==> config.mk <==
export PLATFORM = asap7
export DESIGN_NAME = program_sequencer
export DESIGN_NICKNAME = d
export VERILOG_FILES = /design/src/rtl/program_sequencer.sv
export SDC_FILE = /design/constraint.sdc
export NUM_CORES = 1
export LEC_CHECK = 0
export BUFFER_PORTS_ARGS = -buffer_cell BUFx2_ASAP7_75t_R
export CAP_MARGIN = 5
export CORE_ASPECT_RATIO = 0.5
export CORE_MARGIN = 1.2
export CORE_UTILIZATION = 30
export CORNER = BC
export DETAILED_ROUTE_END_ITERATION = 7
export PLACE_DENSITY = 0.59
export SLEW_MARGIN = 15
export SYNTH_ARGS = -nofsm -noshare
export SYNTH_HDL_FRONTEND = slang
export SYNTH_SLANG_ARGS = --single-unit
==> constraint.sdc <==
# times in ps, capacitances in fF
create_clock -name clock -period 275 [get_ports clock]
set_input_delay 55 -clock clock [delete_from_list [all_inputs] [get_ports clock]]
set_output_delay 55 -clock clock [all_outputs]
set_load 1 [all_outputs]
==> src/rtl/program_sequencer.sv <==
// rtl/program_sequencer.sv - fetch/issue sequencer for the 9-bit processor datapath
//
// Purpose:
//   Owns the program counter, fetches instruction and immediate words from a
//   synchronous instruction ROM, presents them on the processor's Din and
//   drives its run input. Retires an instruction on cpu_done, detects the
//   HALT encoding and faults when an instruction runs for WDOG_CYC EXEC
//   cycles without cpu_done.
//
// Ports:
//   clock       in   rising-edge clock
//   reset       in   synchronous active-high reset
//   start       in   pulse: begin execution at START_ADDR (IDLE/HALT/FAULT only)
//   mem_addr    out  ROM address (combinational from state and pc)
//   mem_rdata   in   ROM data, valid one cycle after mem_addr
//   cpu_din     out  processor Din (ROM word in ISSUE/EXEC, else 0)
//   cpu_run     out  processor run
//   cpu_resetn  out  processor reset, active low (~reset)
//   cpu_done    in   processor instruction complete
//   pc          out  program counter
//   retired     out  saturating retired-instruction count
//   busy        out  FETCH/ISSUE/EXEC (and PAUSE)
//   halted      out  HALT state
//   fault       out  FAULT state (watchdog)
//   step        in   single-step advance, present only with SEQ_SINGLE_STEP_EN
//
// Configuration macro:
//   SEQ_SINGLE_STEP_EN - adds the step port and PAUSE state; a retire that
//   would refetch parks in PAUSE until step.

module program_sequencer #(
   parameter int          ADDR_W     = 5,
   parameter int unsigned START_ADDR = 0,
   parameter int          WDOG_CYC   = 4
) (
   input  logic              clock,
   input  logic              reset,
   input  logic              start,
   output logic [ADDR_W-1:0] mem_addr,
   input  logic [8:0]        mem_rdata,
   output logic [8:0]        cpu_din,
   output logic              cpu_run,
   output logic              cpu_resetn,
   input  logic              cpu_done,
`ifdef SEQ_SINGLE_STEP_EN
   input  logic              step,
`endif
   output logic [ADDR_W-1:0] pc,
   output logic [15:0]       retired,
   output logic              busy,
   output logic              halted,
   output logic              fault
);

   localparam int             WD_W      = $clog2(WDOG_CYC + 1);
   localparam logic [8:0]     HALT_WORD = 9'b000_111_111;
   localparam logic [2:0]     OP_MVI    = 3'b100;
   localparam logic [ADDR_W-1:0] START_PC = ADDR_W'(START_ADDR);

   typedef enum logic [2:0] {
      S_IDLE,
      S_FETCH,
      S_ISSUE,
      S_EXEC,
      S_HALT,
      S_FAULT
`ifdef SEQ_SINGLE_STEP_EN
      ,
      S_PAUSE
`endif
   } state_t;

   state_t            state_q, state_d;
   logic [ADDR_W-1:0] pc_q, pc_d;
   logic [15:0]       retired_q, retired_d;
   logic [8:0]        ir_q, ir_d;
   logic [WD_W-1:0]   wdog_q, wdog_d;

   logic              run_s;
   logic              busy_s;
   logic              halted_s;
   logic              fault_s;
   logic              din_sel_s;
   logic [ADDR_W-1:0] pc_inc_s;

   // Next-state logic
   always_comb begin
      state_d   = state_q;
      pc_d      = pc_q;
      retired_d = retired_q;
      ir_d      = ir_q;
      wdog_d    = wdog_q;
      pc_inc_s  = (ir_q[8:6] == OP_MVI) ? ADDR_W'(2) : ADDR_W'(1);

      case (state_q)
         S_IDLE, S_HALT, S_FAULT: begin
            if (start) begin
               pc_d      = START_PC;
               retired_d = '0;
               state_d   = S_FETCH;
            end
         end
         S_FETCH: begin
            state_d = S_ISSUE;
         end
         S_ISSUE: begin
            // ROM word at pc arrives now; the processor latches it too.
            ir_d    = mem_rdata;
            wdog_d  = '0;
            state_d = S_EXEC;
         end
         S_EXEC: begin
            if (cpu_done) begin
               // MVI consumes the following word as its immediate.
               pc_d = pc_q + pc_inc_s;
               if (retired_q != 16'hFFFF) begin
                  retired_d = retired_q + 16'd1;
               end
               if (ir_q == HALT_WORD) begin
                  state_d = S_HALT;
               end else begin
`ifdef SEQ_SINGLE_STEP_EN
                  state_d = S_PAUSE;
`else
                  state_d = S_FETCH;
`endif
               end
            end else if (wdog_q == WD_W'(WDOG_CYC - 1)) begin
               // This is the WDOG_CYC-th EXEC cycle without done.
               state_d = S_FAULT;
            end else begin
               wdog_d = wdog_q + WD_W'(1);
            end
         end
`ifdef SEQ_SINGLE_STEP_EN
         S_PAUSE: begin
            if (step) begin
               state_d = S_FETCH;
            end
         end
`endif
         default: begin
            state_d = S_IDLE;
         end
      endcase
   end

   // State registers
   always_ff @(posedge clock) begin
      if (reset) begin
         state_q   <= S_IDLE;
         pc_q      <= START_PC;
         retired_q <= '0;
         ir_q      <= '0;
         wdog_q    <= '0;
      end else begin
         state_q   <= state_d;
         pc_q      <= pc_d;
         retired_q <= retired_d;
         ir_q      <= ir_d;
         wdog_q    <= wdog_d;
      end
   end

   // Output decode
   always_comb begin
      mem_addr  = pc_q;
      run_s     = 1'b0;
      busy_s    = 1'b0;
      halted_s  = 1'b0;
      fault_s   = 1'b0;
      din_sel_s = 1'b0;

      case (state_q)
         S_FETCH: begin
            busy_s = 1'b1;
         end
         S_ISSUE, S_EXEC: begin
            // Prefetch pc+1 in ISSUE so the immediate is on Din during EXEC.
            mem_addr  = pc_q + ADDR_W'(1);
            run_s     = 1'b1;
            busy_s    = 1'b1;
            din_sel_s = 1'b1;
         end
         S_HALT: begin
            halted_s = 1'b1;
         end
         S_FAULT: begin
            fault_s = 1'b1;
         end
`ifdef SEQ_SINGLE_STEP_EN
         S_PAUSE: begin
            busy_s = 1'b1;
         end
`endif
         default: begin
            busy_s = 1'b0;
         end
      endcase
   end

   // Status and processor-facing outputs are forced quiet during the reset
   // cycle itself, not only from the following cycle.
   assign cpu_run    = run_s & ~reset;
   assign busy       = busy_s & ~reset;
   assign halted     = halted_s & ~reset;
   assign fault      = fault_s & ~reset;
   assign cpu_din    = (din_sel_s && !reset) ? mem_rdata : 9'd0;
   assign cpu_resetn = ~reset;
   assign pc         = pc_q;
   assign retired    = retired_q;

endmodule

# Word-level counts from Yosys, hierarchy flattened
# Index checks and enable logic that the tools add are counted.
word_totals:
  reg_bits: 36
  latch_bits: 0
  ram_bits: 0
  mem_bits_ro: 0
  in_bits: 13
  out_inout_bits: 40
  word_cells: 63
  n_memories: 0
classes:
  add_sub_neg: 4
  mul: 0
  n_div: 0
  magnitude_cmp: 0
  eq_ne: 15
  shift: 0
  muxes: 22
  bitwise: 5
  reduce_logical: 12
ops:
  columns: ["op", "count"]
  rows:
  - ["16-bit 2-to-1 mux", 3]
  - ["16-bit one-hot mux with 2 select lines", 1]
  - ["3-bit 2-to-1 mux", 6]
  - ["16-bit by 1-bit adder with 16-bit output (second input constant)", 1]
  - ["16-bit inequality test (second input constant)", 1]
  - ["5-bit 2-to-1 mux", 3]
  - ["3-bit one-hot mux with 4 select lines", 1]
  - ["2-bit inequality test (second input constant)", 5]
  - ["5-bit one-hot mux with 2 select lines", 1]
  - ["3-bit by 2-bit equality test with 1-bit output (second input constant)", 3]
  - ["3-bit equality test (second input constant)", 3]
  - ["9-bit by 6-bit equality test with 1-bit output (second input constant)", 1]
  - ["9-bit 2-to-1 mux", 1]
  - ["3-bit one-hot mux with 2 select lines", 1]
  - ["3-bit AND reduction", 2]
  - ["3-bit OR reduction", 2]
  - ["5-bit by 1-bit adder with 5-bit output (second input constant)", 1]
  - ["5-bit by 2-bit adder with 5-bit output", 1]
  - ["1-bit bitwise AND", 4]
  - ["1-bit 2-to-1 mux", 4]
  - ["4-bit AND reduction", 1]
  - ["2-bit nonzero test", 2]
  - ["3-bit by 1-bit adder with 3-bit output (second input constant)", 1]
  - ["3-bit by 1-bit equality test with 1-bit output (second input constant)", 1]
  - ["8 further kinds", 8]

# Longest topological paths before layout
# Gate-level depths: netlist of run 1.
logic_depth:
  word_depth: 5
  depth_mapped: 7
  mapped_depth_nobuf: 5

# Worst setup path before layout of run 1
# OpenSTA, ideal clock, no wires.
synth_timing:
  path_type: "register to register"
  startpoint: "reg retired_q[1] (netlist: retired[1])"
  endpoint: "reg retired_q[3] (netlist: retired[3])"
  setup_time_ps: 15.0
  arrival_ps: 197.1
  t_required_ps: 260.0
  setup_slack_ps: 62.9
  path_stages_with_launch: 8
  path_buffers: 2
  period_less_slack_ps: 212.1
  path_cell_list: "DFFHQNx1 > OR5x1 > BUFx6f > OR4x1 > BUFx6f > OAI22x1 > AO22x1 > AO21x2"
synth_between:
  elab_chain_len: 4
  word_cells_on_any_way: 7
  classes_between: "add/sub: 1; eq/ne: 2; mux: 3; reduce/logical: 1"
synth_rtl:
  columns: ["element", "line_no", "source"]
  rows:
  - ["start: declaration", "75", "logic [15:0] retired_q, retired_d;"]
  - ["start signal: assignment", "159", "retired_q <= retired_d;"]
  - ["16-bit by 1-bit adder with 16-bit output", "117", "retired_d = retired_q + 16'd1;"]
  - ["16-bit 2-to-1 mux", "116", "if (retired_q != 16'hFFFF) begin"]
  - ["16-bit 2-to-1 mux", "113", "if (cpu_done) begin"]
  - ["16-bit one-hot mux with 2 select lines", "95", "case (state_q)"]
# Several ways; a longest one is shown, not always the timed one. The select of a mux whose other input is x is not followed.
# A chain may end at the register's enable or synchronous reset.

# Worst setup path after layout of run 1
layout_timing:
  startpoint: "reg state_q[1]"
  endpoint: "out mem_addr[4]"
layout_between:
  elab_chain_len: 3
  word_cells_on_any_way: 4
  classes_between: "eq/ne: 2; mux: 1; reduce/logical: 1"
layout_rtl:
  columns: ["element", "line_no", "source"]
  rows:
  - ["start: declaration", "73", "state_t state_q, state_d;"]
  - ["start signal: assignment", "157", "state_q <= state_d;"]
  - ["3-bit by 2-bit equality test with 1-bit output", "174", "case (state_q)"]
  - ["2-bit OR reduction *", "174", null]
  - ["5-bit 2-to-1 mux *", "174", null]
  - ["end: declaration", "39", "output logic [ADDR_W-1:0] mem_addr,"]
# Every way passes the cells marked *; elsewhere a longest branch is shown, timed or not.

==> summary.md, run 1 <==
| Metric | Value |
|---|---|
| Synth top area share | 33.8% |
| Crit-path leading delay family | simple AND/OR/NAND/NOR gates |
| CTS tree | done |
| # DRC | 0 |
| Diodes inserted | 0 |
| Skew final | approximately 3.7 ps |
| CP bufs+invs | 2 |
| Commonest non-fill, non-tap cell in the layout | BUFx2 |
| Resized Gates After CTS | 0 |
| Compound-gate portion of the synthesized area | around a quarter |
| Die width | 16.8 um |
| XOR/XNOR Fraction of Synth Area | 4.65% |
| Fillers | 500 |
| Total core area | around 100 um^2 |
| CTS Sinks | 36 |
| P_leak | 0.0239 uW |
| H-tree Lvls | 2 |
| Synth warn | 1 |
| Final worst path period share | 94.2% |
| Synth Register Bits | 36 |
| R2R Setup Slk | 47 ps |
| Gr usage total | 5.00% |
| Post CTS Setup Buffer Count | 0 |
| Simple-Gate Fraction of Synth Area | 28.1% |
| CP peak stage delay | roughly 42 ps |
| Post-synthesis cell count | 252 |
| Fin area | between 30 and 40 um^2 |
| M3 Wirelength | between 300 and 400 um |
| Initial drt markers | 80 |
| Clock slew at reported path FFs | 17 ps |
| M4 wire length | between 40 and 50 um |
| MaxCap Viol Count | 0 |
| Synth cell types | 37 |
| WL M2 | 271 um |
| Total grt overflow | 0 |
| Max Buffers Root-to-Sink | 2 |
| Async SR Flop Fraction | 0% |
| Crit. End Element | primary output |
| Hold buffers post-CTS | 0 |
| Commonest non-fill, non-tap cells in the layout | BUFx2 (52), DFFHQNx1 (36), INVx1 (30) |
| Clock root cell | BUFx4 |
| Vias per cell | 6.87 |
| Nets@finish | 314 |
| Setup violations, final | 0 |
| VDD IR max | approximately 3.7 mV |
| Yosys top cell by area | DFFHQNx1 |
| Die ar. | 161 um^2 |
| Synth Flop Type | DFFHQNx1 |
| Adder-Cell Fraction of Synth Area | 0% |
| Antenna-violating nets left | 0 |
| TritonCTS buffer count | 5 |
| Critical path's slowest cell | DFFHQNx1 |
| Post-layout min period | 259 ps |
| Vias in the first global route | 2324 |
| Drt wl/cell | 1.84 um |
| Largest family of logic cells by synthesized area | simple AND/OR/NAND/NOR gates |
| Startpoint Class | flop |
| Worst min path class | in2reg |
| Via count | between 2000 and 2500 |
| FMAX | 3.86 GHz |
| Num rows | 26 |
| Die Y | 9.59 um |
| Placed Instance Area | about 36 um^2 |
| Final hold viol count | 0 |
| Worst-skew pair later-pin latency | 43 ps |
| CP Class | reg2out |
| Post-DP HPWL | 500 um |
| Routed Wire Length | around 650 um |
| Drt first pass iters | 3 |
| Initial core utilization | 30.9% |
| Synthesis-to-finish area growth | 18.6% |
| Worst path arrival time | about 200 ps |
| Gp weighted congestion | roughly 0.53 |
| Power density cells | 16600 mW/mm^2 |
| CP Data Required Time | 220 ps |
| Synth top area cells | DFFHQNx1 (34%), NAND2x1 (5.9%), XNOR2x2 (4.7%), AO21x1 (4.5%), AOI21x1 (4.5%) |
| Unrepaired setup endpoints after global routing | no |
| Slew Limit Headroom | 66.3% |
| Ratio of cells with drive above 1 in the final layout | 43.0% |
| CP cell instances | INVx2, AND3x1, NAND2x1, OR3x1, XNOR2x2, BUFx2 |
| Mapped cell area | a little over 30 um^2 |
| Slew Limit Fails | 0 |
| Syn Nets | 265 |
| Syn Area/Cell | 0.123 um^2 |
| Final setup TNS | 0 ps |
| I/O pin total | 53 |
| Port Buf Inserts | 52 |
| Sequential share of the synthesized area | 33.8% |
| Largest net degree at the start of global routing | 25 |
| Status | complete, no violations |
| CP max FO | 10 |
| Worst-margin pin slew | 108 ps |
| First-pass GRT wire length | 1.05 mm |
-- worst register-to-register path: stages, from the launching register on --
cell      delay (ps)
DFFHQNx1          55
OR4x2             43
OR4x1             46
OAI22x1           36
AO22x1            27
AO21x2            15
-- registers in the layout, summed over array words and instances (netlist names) --
signal and flops:
pc 5, state_q 3, retired 16, ir_q 9
wdog_q 3
-- final timing paths --
path,startpoint,endpoint,cells after the start
worst min register to register,wdog_q[2],wdog_q[2],1
worst max register to register,retired[8],retired[3],5
worst min-delay path,mem_rdata[6],ir_q[6],2
worst max-delay path,state_q[1],mem_addr[4],6
-- report_power, final --
part,switching (uW),internal (uW),total (uW)
Sequential,14.0,227,241
Clock,74.7,118,193
Combinational,90.6,88.3,179
Total,179,433,612
-- per-layer routing --
| layer | part of all wire (%) | up-vias | GRT usage [%] |
|---|---|---|---|
| M7 | 0 | - | 0 |
| M6 | 0 | 0 | 0 |
| M5 | 3.7 | 0 | 1.47 |
| M4 | 7.5 | 37 | 2.28 |
| M3 | 47 | 116 | 9.71 |
| M2 | 42 | 1306 | 10.8 |
| M1 | - | 972 | - |
-- cell families (layout without fill, tap and decap cells) --
group	after synthesis	count (layout)
DFF	36	36
buffers and inverters	47	97
and+or+nand+nor	92	92
AOI/OAI and AO/OA	68	68
xor gates and xnor gates	9	9
-- cell type report --
| type | instances | area (um^2) | share of cell area (%) |
|---|---|---|---|
| clock inverters | 1 | 0.0729 | 0.198 |
| flip-flops and latches | 36 | 10.5 | 28.5 |
| well taps | 52 | 1.52 | 4.12 |
| clock buffers | 7 | 1.18 | 3.21 |
| multi-input cells | 169 | 17.8 | 48.5 |
| inverters | 31 | 1.37 | 3.73 |
| repair buffers | 58 | 4.32 | 11.7 |
-- stage by stage --
stage                     util [%]  total power (uW)  hold WS, ps  setup WS (ps)  instances
after CTS                     36.6               615         31.5           14.0        354
after floorplan                  -               398         34.8           62.9        252
after global placement        35.4               427         36.3           50.4        346
final                         36.6               612         32.3           16.0        354
after global routing          36.6               630         30.6           7.44        354
after detailed placement      35.4               428         36.6           46.9        346
-- synthesized netlist by cell type, types with 3 or more instances --
cell,count
BUFx2,13
OAI21x1,5
NAND2x1,21
OR2x2,5
AOI21x1,12
AND2x2,14
AO21x1,16
OA211x2,12
OA21x2,11
OR3x1,12
DFFHQNx1,36
NOR2x1,5
AO32x2,3
AND3x1,9
OR4x1,11
INVx1,30
AND4x1,3
XNOR2x2,9
Power figures use the tool's default switching activity.
==> run 2, diff against run 1 <==
--- a/constraint.sdc
+++ b/constraint.sdc
@@ -4,2 +4,2 @@
 set_output_delay 55 -clock clock [all_outputs]
-set_load 1 [all_outputs]
+set_load 10 [all_outputs]
==> summary.md, run 2 (synthesis gave the netlist of run 1 again) <==
| Metric | Value |
|---|---|
| Resized Gates After CTS | 0 (unchanged) |
| WL M2 | 269 um (was 271 um) |
| Overall power | 645 uW (was 612 uW) |
| Worst path arrival time | 211 ps (was 204 ps) |
| Initial drt markers | 27 (was 80) |
| Placed Instance Area | 35.5 um^2 (unchanged) |
| Die width | 16.8 um (unchanged) |
| Startpoint Class | flop (unchanged) |
| DP Cell Count | 346 (unchanged) |
| Setup ws final | 8.82 ps (was 16.0 ps) |
| Slew Limit Fails | 0 (unchanged) |
| Skew final | 2.85 ps (was 3.71 ps) |
| Slew Limit Headroom | 66.1% (was 66.3%) |
| Initial core utilization | 30.9% (unchanged) |
| Max Buffers Root-to-Sink | 2 (unchanged) |
| R2R cell count | 5 (unchanged) |
| Setup violations, final | 0 (unchanged) |
| Largest net degree at the start of global routing | 25 (unchanged) |
| CP max FO | 3 (was 10) |
| Power density cells | 17400 mW/mm^2 (was 16600 mW/mm^2) |
| Total core area | 100 um^2 (unchanged) |
| Fin cells | 358 (was 354) |
| CP cell instances | INVx1, AND3x1, NAND2x1, OR3x1, XNOR2x2, BUFx2 (was INVx2, AND3x1, NAND2x1, OR3x1, XNOR2x2, BUFx2) |
| Gp weighted congestion | 0.535 (was 0.534) |
| Crit path from | pc[0] (was state_q[1]) |
| Total grt overflow | 0 (unchanged) |
| CP peak stage delay | 44 ps (was 42 ps) |
| M4 wire length | 51 um (was 49 um) |
| Commonest non-fill, non-tap cell in the layout | BUFx2 (unchanged) |
| # DRC | 0 (unchanged) |
| Fin area | 37.0 um^2 (was 36.8 um^2) |
| Register area | 10.5 um^2 (unchanged) |
| Crit. End Element | primary output (unchanged) |
| RR Endpoint | retired[3] (unchanged) |
| P_leak | 0.0241 uW (was 0.0239 uW) |
| CP Class | reg2out (unchanged) |
| Final setup TNS | 0 ps (unchanged) |
| Antenna-violating nets left | 0 (unchanged) |
| Post-layout min period | 266 ps (was 259 ps) |
| R2R Setup Slk | 51 ps (was 47 ps) |
| Clock root cell | BUFx4 (unchanged) |
| Clock slew at reported path FFs | 17 ps (about the same) |
| Die ar. | 161 um^2 (unchanged) |
| Worst-skew pair later-pin latency | 42 ps (was 43 ps) |
| M3 Wirelength | 305 um (was 307 um) |
| H-tree Lvls | 2 (unchanged) |
| Routed Wire Length | 654 um (was 653 um) |
| Drt wl/cell | 1.83 um (was 1.84 um) |
| Nets@finish | 318 (was 314) |
| Worst setup endpoint | mem_addr[4] (unchanged) |
| Gr usage total | 5.04% (was 5.00%) |
| Area occupied by multi-input gates | 17.8 um^2 (unchanged) |
| Unrepaired setup endpoints after global routing | no (unchanged) |
| Status | complete, no violations (unchanged) |
| Vias in the first global route | 2307 (was 2324) |
| RR Startpoint | retired[8] (unchanged) |
| Via count | 2433 (was 2431) |
| Vias per cell | 6.80 (was 6.87) |
| Post-Place Setup Slack | 47.5 ps (was 46.9 ps) |
| Synthesis-to-finish area growth | 19.2% (was 18.6%) |
| Die Y | 9.59 um (unchanged) |
| Post-DP HPWL | 502 um (was 500 um) |
| Fillers | 476 (was 500) |
| Num rows | 26 (unchanged) |
| Worst-margin pin slew | 109 ps (was 108 ps) |
| TritonCTS buffer count | 5 (unchanged) |
| Drt first pass iters | 4 (was 3) |
| CTS Sinks | 36 (unchanged) |
| I/O pin total | 53 (unchanged) |
| Worst min path class | in2reg (unchanged) |
| VDD IR max | 4.16 mV (was 3.67 mV) |
| Commonest non-fill, non-tap cells in the layout | BUFx2 (52), DFFHQNx1 (36), INVx1 (30) (unchanged) |
| Hold buffers post-CTS | 0 (unchanged) |
| Final worst path period share | 96.8% (was 94.2%) |
| Diodes inserted | 0 (unchanged) |
| Final hold viol count | 0 (unchanged) |
| Number of flip-flops in the largest register | 16 (unchanged) |
| CP Data Required Time | 220 ps (about the same) |
| Critical path's slowest cell | DFFHQNx1 (unchanged) |
| FMAX | 3.76 GHz (was 3.86 GHz) |
| Ratio of cells with drive above 1 in the final layout | 43.8% (was 43.0%) |
| CTS tree | done (unchanged) |
| First-pass GRT wire length | 1.05 mm (unchanged) |
| Port Buf Inserts | 52 (unchanged) |
| MaxCap Viol Count | 0 (unchanged) |
run 2: changes by cell type in the layout (fill, tap and decap cells not counted):
cell,previous run,this run
BUFx24,1,0
BUFx4f,0,1
INVx3,1,0
BUFx12,1,2
BUFx3,6,10
run 2: final cells by class:
type                            count  share of cell area [%]
Multi-Input combinational cell    169                    48.2
Tap cell                           52                    4.10
Inverter                           31                    3.71
Clock buffer                        8                    2.96
Timing Repair Buffer               62                    12.6
Sequential cell                    36                    28.4
run 2: how the worst min path moves through the flow:
stage	start	end	cells after the start
after floorplan	wdog_q[2]	wdog_q[2]	1
after global placement	wdog_q[2]	wdog_q[2]	1
after detailed placement	wdog_q[2]	wdog_q[2]	1
after CTS	mem_rdata[1]	ir_q[1]	2
after global routing	mem_rdata[1]	ir_q[1]	2
final	mem_rdata[1]	ir_q[1]	2
run 2: metal layers:
layer	global-route usage (%)	part of all wire (%)	up-vias
M2	10.9	41	1281
M5	1.61	4.3	0
M1	-	-	980
M3	9.77	47	130
M4	2.25	7.8	42
M6	0	0	0
M7	0	0	-
run 2: critical path: cells and delay by family, from the launching register on:
kind,cells,cell delay (ps)
buffers and inverters,2,41
AND/OR/NAND/NOR,3,63
flip-flops,1,44
XOR/XNOR,1,21
run 2: power breakdown:
part	switching, uW	leakage (uW)	internal (uW)
clock	71.3	0.000924	101
combinational	136	0.0173	96.2
sequential	13.8	0.00591	227
total	221	0.0241	424
run 2: metrics by stage:
step | hold WS, ps | util (%)
final | 32.5 | 36.8
after global routing | 30.4 | 36.8
after CTS | 31.4 | 36.5
after detailed placement | 37.2 | 35.4
after global placement | 36.4 | 35.4
after floorplan | 34.8 | -
run 2: what timing repair did:
item,4_1_cts,5_1_grt
setup buffers,0,4
hold endpoints to repair,0,0
setup endpoints to repair,0,1
==> run 3, diff against run 2 <==
Settings changed: MAX_ROUTING_LAYER from default to M5.
==> summary.md, run 3 (synthesis gave the netlist of run 1 again) <==
| Metric | Value |
|---|---|
| Status | complete, no violations (unchanged) |
| Fillers | 493 (was 476) |
| Sequential share of power | 39.8% (was 37.3%) |
| Die ar. | 161 um^2 (unchanged) |
| Drt wl/cell | 1.82 um (was 1.83 um) |
| Die width | 16.8 um (unchanged) |
| CP cell instances | INVx2, AND3x2, NAND2x1, OR3x1, XNOR2x2, BUFx2 (was INVx1, AND3x1, NAND2x1, OR3x1, XNOR2x2, BUFx2) |
| Commonest non-fill, non-tap cells in the layout | BUFx2 (53), DFFHQNx1 (36), INVx1 (30) (was BUFx2 (52), DFFHQNx1 (36), INVx1 (30)) |
| Final hold viol count | 0 (unchanged) |
| VDD IR max | 3.24 mV (was 4.16 mV) |
| Worst min path class | in2reg (unchanged) |
| P_leak | 0.0237 uW (was 0.0241 uW) |
| Initial core utilization | 30.9% (unchanged) |
| Final worst path period share | 96.7% (was 96.8%) |
| CP max FO | 10 (was 3) |
| Diodes inserted | 0 (unchanged) |
| # DRC | 0 (unchanged) |
| Crit-path leading delay family | simple AND/OR/NAND/NOR gates (unchanged) |
| FMAX | 3.76 GHz (about the same) |
| Routed Wire Length | 645 um (was 654 um) |
| Hold buffers post-CTS | 0 (unchanged) |
| M2 Usage GRT | 11.4% (was 10.9%) |
| Die Y | 9.59 um (unchanged) |
| CP bufs+invs | 2 (unchanged) |
| GR Util M3 | 9.15% (was 9.77%) |
| Synthesis-to-finish area growth | 17.8% (was 19.2%) |
| Post-layout min period | 266 ps (about the same) |
| H-tree Lvls | 2 (unchanged) |
| TritonCTS buffer count | 5 (unchanged) |
| Worst path arrival time | 211 ps (about the same) |
| Total grt overflow | 0 (unchanged) |
| Post-Place Setup Slack | 49.0 ps (was 47.5 ps) |
| Overall power | 605 uW (was 645 uW) |
| Gr usage total | 6.42% (was 5.04%) |
| Gp weighted congestion | 0.592 (was 0.535) |
| Clock root cell | BUFx4 (unchanged) |
| Slew Limit Fails | 0 (unchanged) |
| Register area | 10.5 um^2 (unchanged) |
| Drt first pass iters | 3 (was 4) |
| Crit. End Element | primary output (unchanged) |
| CP Data Required Time | 220 ps (about the same) |
| Global route hottest layer | M2 (unchanged) |
| Vias per cell | 6.64 (was 6.80) |
| Startpoint Class | flop (unchanged) |
| Critical path's slowest cell | DFFHQNx1 (unchanged) |
| Largest net degree at the start of global routing | 25 (unchanged) |
| Nets@finish | 316 (was 318) |
| Unrepaired setup endpoints after global routing | no (unchanged) |
| Fin util | 36.4% (was 36.8%) |
| Num rows | 26 (unchanged) |
| Post-DP HPWL | 497 um (was 502 um) |
| Total core area | 100 um^2 (unchanged) |
| Area occupied by multi-input gates | 17.8 um^2 (about the same) |
| Port Buf Inserts | 52 (unchanged) |
| Skew final | 2.64 ps (was 2.85 ps) |
| Setup violations, final | 0 (unchanged) |
| Power density cells | 16600 mW/mm^2 (was 17400 mW/mm^2) |
| Initial drt markers | 31 (was 27) |
| Worst-margin pin slew | 108 ps (was 109 ps) |
| NetSw | 213 uW (was 221 uW) |
| CP peak stage delay | 41 ps (was 44 ps) |
| Max Buffers Root-to-Sink | 2 (unchanged) |
| Commonest non-fill, non-tap cell in the layout | BUFx2 (unchanged) |
| I/O pin total | 53 (unchanged) |
| CP Class | reg2out (unchanged) |
| First-pass GRT wire length | 1.03 mm (was 1.05 mm) |
| Antenna-violating nets left | 0 (unchanged) |
| Number of flip-flops in the largest register | 16 (unchanged) |
| Vias in the first global route | 2328 (was 2307) |
| Clock slew at reported path FFs | 16 ps (was 17 ps) |
| Worst-skew pair later-pin latency | 41 ps (was 42 ps) |
| MaxCap Viol Count | 0 (unchanged) |
| P_int | 392 uW (was 424 uW) |
| Ratio of cells with drive above 1 in the final layout | 43.6% (was 43.8%) |
| CTS Sinks | 36 (unchanged) |
| Final setup TNS | 0 ps (unchanged) |
| Comb power frac | 37.5% (was 36.0%) |
| CTS tree | done (unchanged) |
| Via count | 2356 (was 2433) |
| Clock power share | 22.8% (was 26.7%) |
| Setup ws final | 9.04 ps (was 8.82 ps) |
| Slew Limit Headroom | 66.1% (about the same) |
| Sw frac | 35.2% (was 34.2%) |
| Global-route M4 utilization | 1.70% (was 2.25%) |
-- run 3: changes by cell type in the layout (fill, tap and decap cells not counted) --
cell    delta
AND3x1     -1
BUFx2      +1
BUFx3      -2
AND3x2     +1
BUFx4f     -1
BUFx12     -1
-- run 3: stage by stage --
| stage | cells | area, um^2 | hold WS, ps |
|---|---|---|---|
| 3_3_place_gp | 346 | 35.5 | 36.4 |
| 6_report | 355 | 36.5 | 33.5 |
| 2_1_floorplan | 252 | 31.0 | 34.8 |
| 4_1_cts | 353 | 36.3 | 32.9 |
| 5_1_grt | 355 | 36.5 | 31.6 |
| 3_5_place_dp | 346 | 35.5 | 37.1 |
-- run 3: worst paths after layout --
kind	from	to	cells past startpoint	slack [ps]
worst max-delay path	state_q[1]	mem_addr[4]	6	9
worst min-delay path	mem_rdata[1]	ir_q[1]	2	34
worst max register to register	retired[8]	retired[3]	5	53
worst min register to register	wdog_q[2]	wdog_q[2]	1	38
-- run 3: area by class of cell --
type | count | area share, %
flip-flops and latches | 36 | 28.7
clock buffers | 7 | 2.23
well taps | 52 | 4.15
multi-input cells | 169 | 48.8
inverters | 31 | 3.75
repair buffers | 60 | 12.3
-- run 3: worst register-to-register path, stage delays in order, from the launching register on --
cell and delay, ps:
DFFHQNx1 53, OR4x2 42, OR4x1 45, OAI22x1 35, AO22x1 26, AO21x2 15
-- run 3: routing by layer --
metal,routed length (um),share of wire (%),vias to the layer above
M7,0,0,-
M3,286,44,94
M6,0,0,0
M4,38,5.9,35
M5,34,5.3,0
M2,286,44,1252
M1,-,-,975
-- run 3: power by group through the flow --
stage / clock (uW) / sequential (uW) / combinational, uW
CTS: 140 / 241 / 223
global placement: 0 / 248 / 222
finish: 138 / 241 / 227
detailed placement: 0 / 248 / 223
global route: 145 / 242 / 237
floorplan: 0 / 246 / 194
-- run 3: repair_timing --
action | in CTS | in global routing
setup buffers | 0 | 2
setup endpoints to repair | 0 | 1
hold endpoints to repair | 0 | 0
resized for setup | 0 | 1
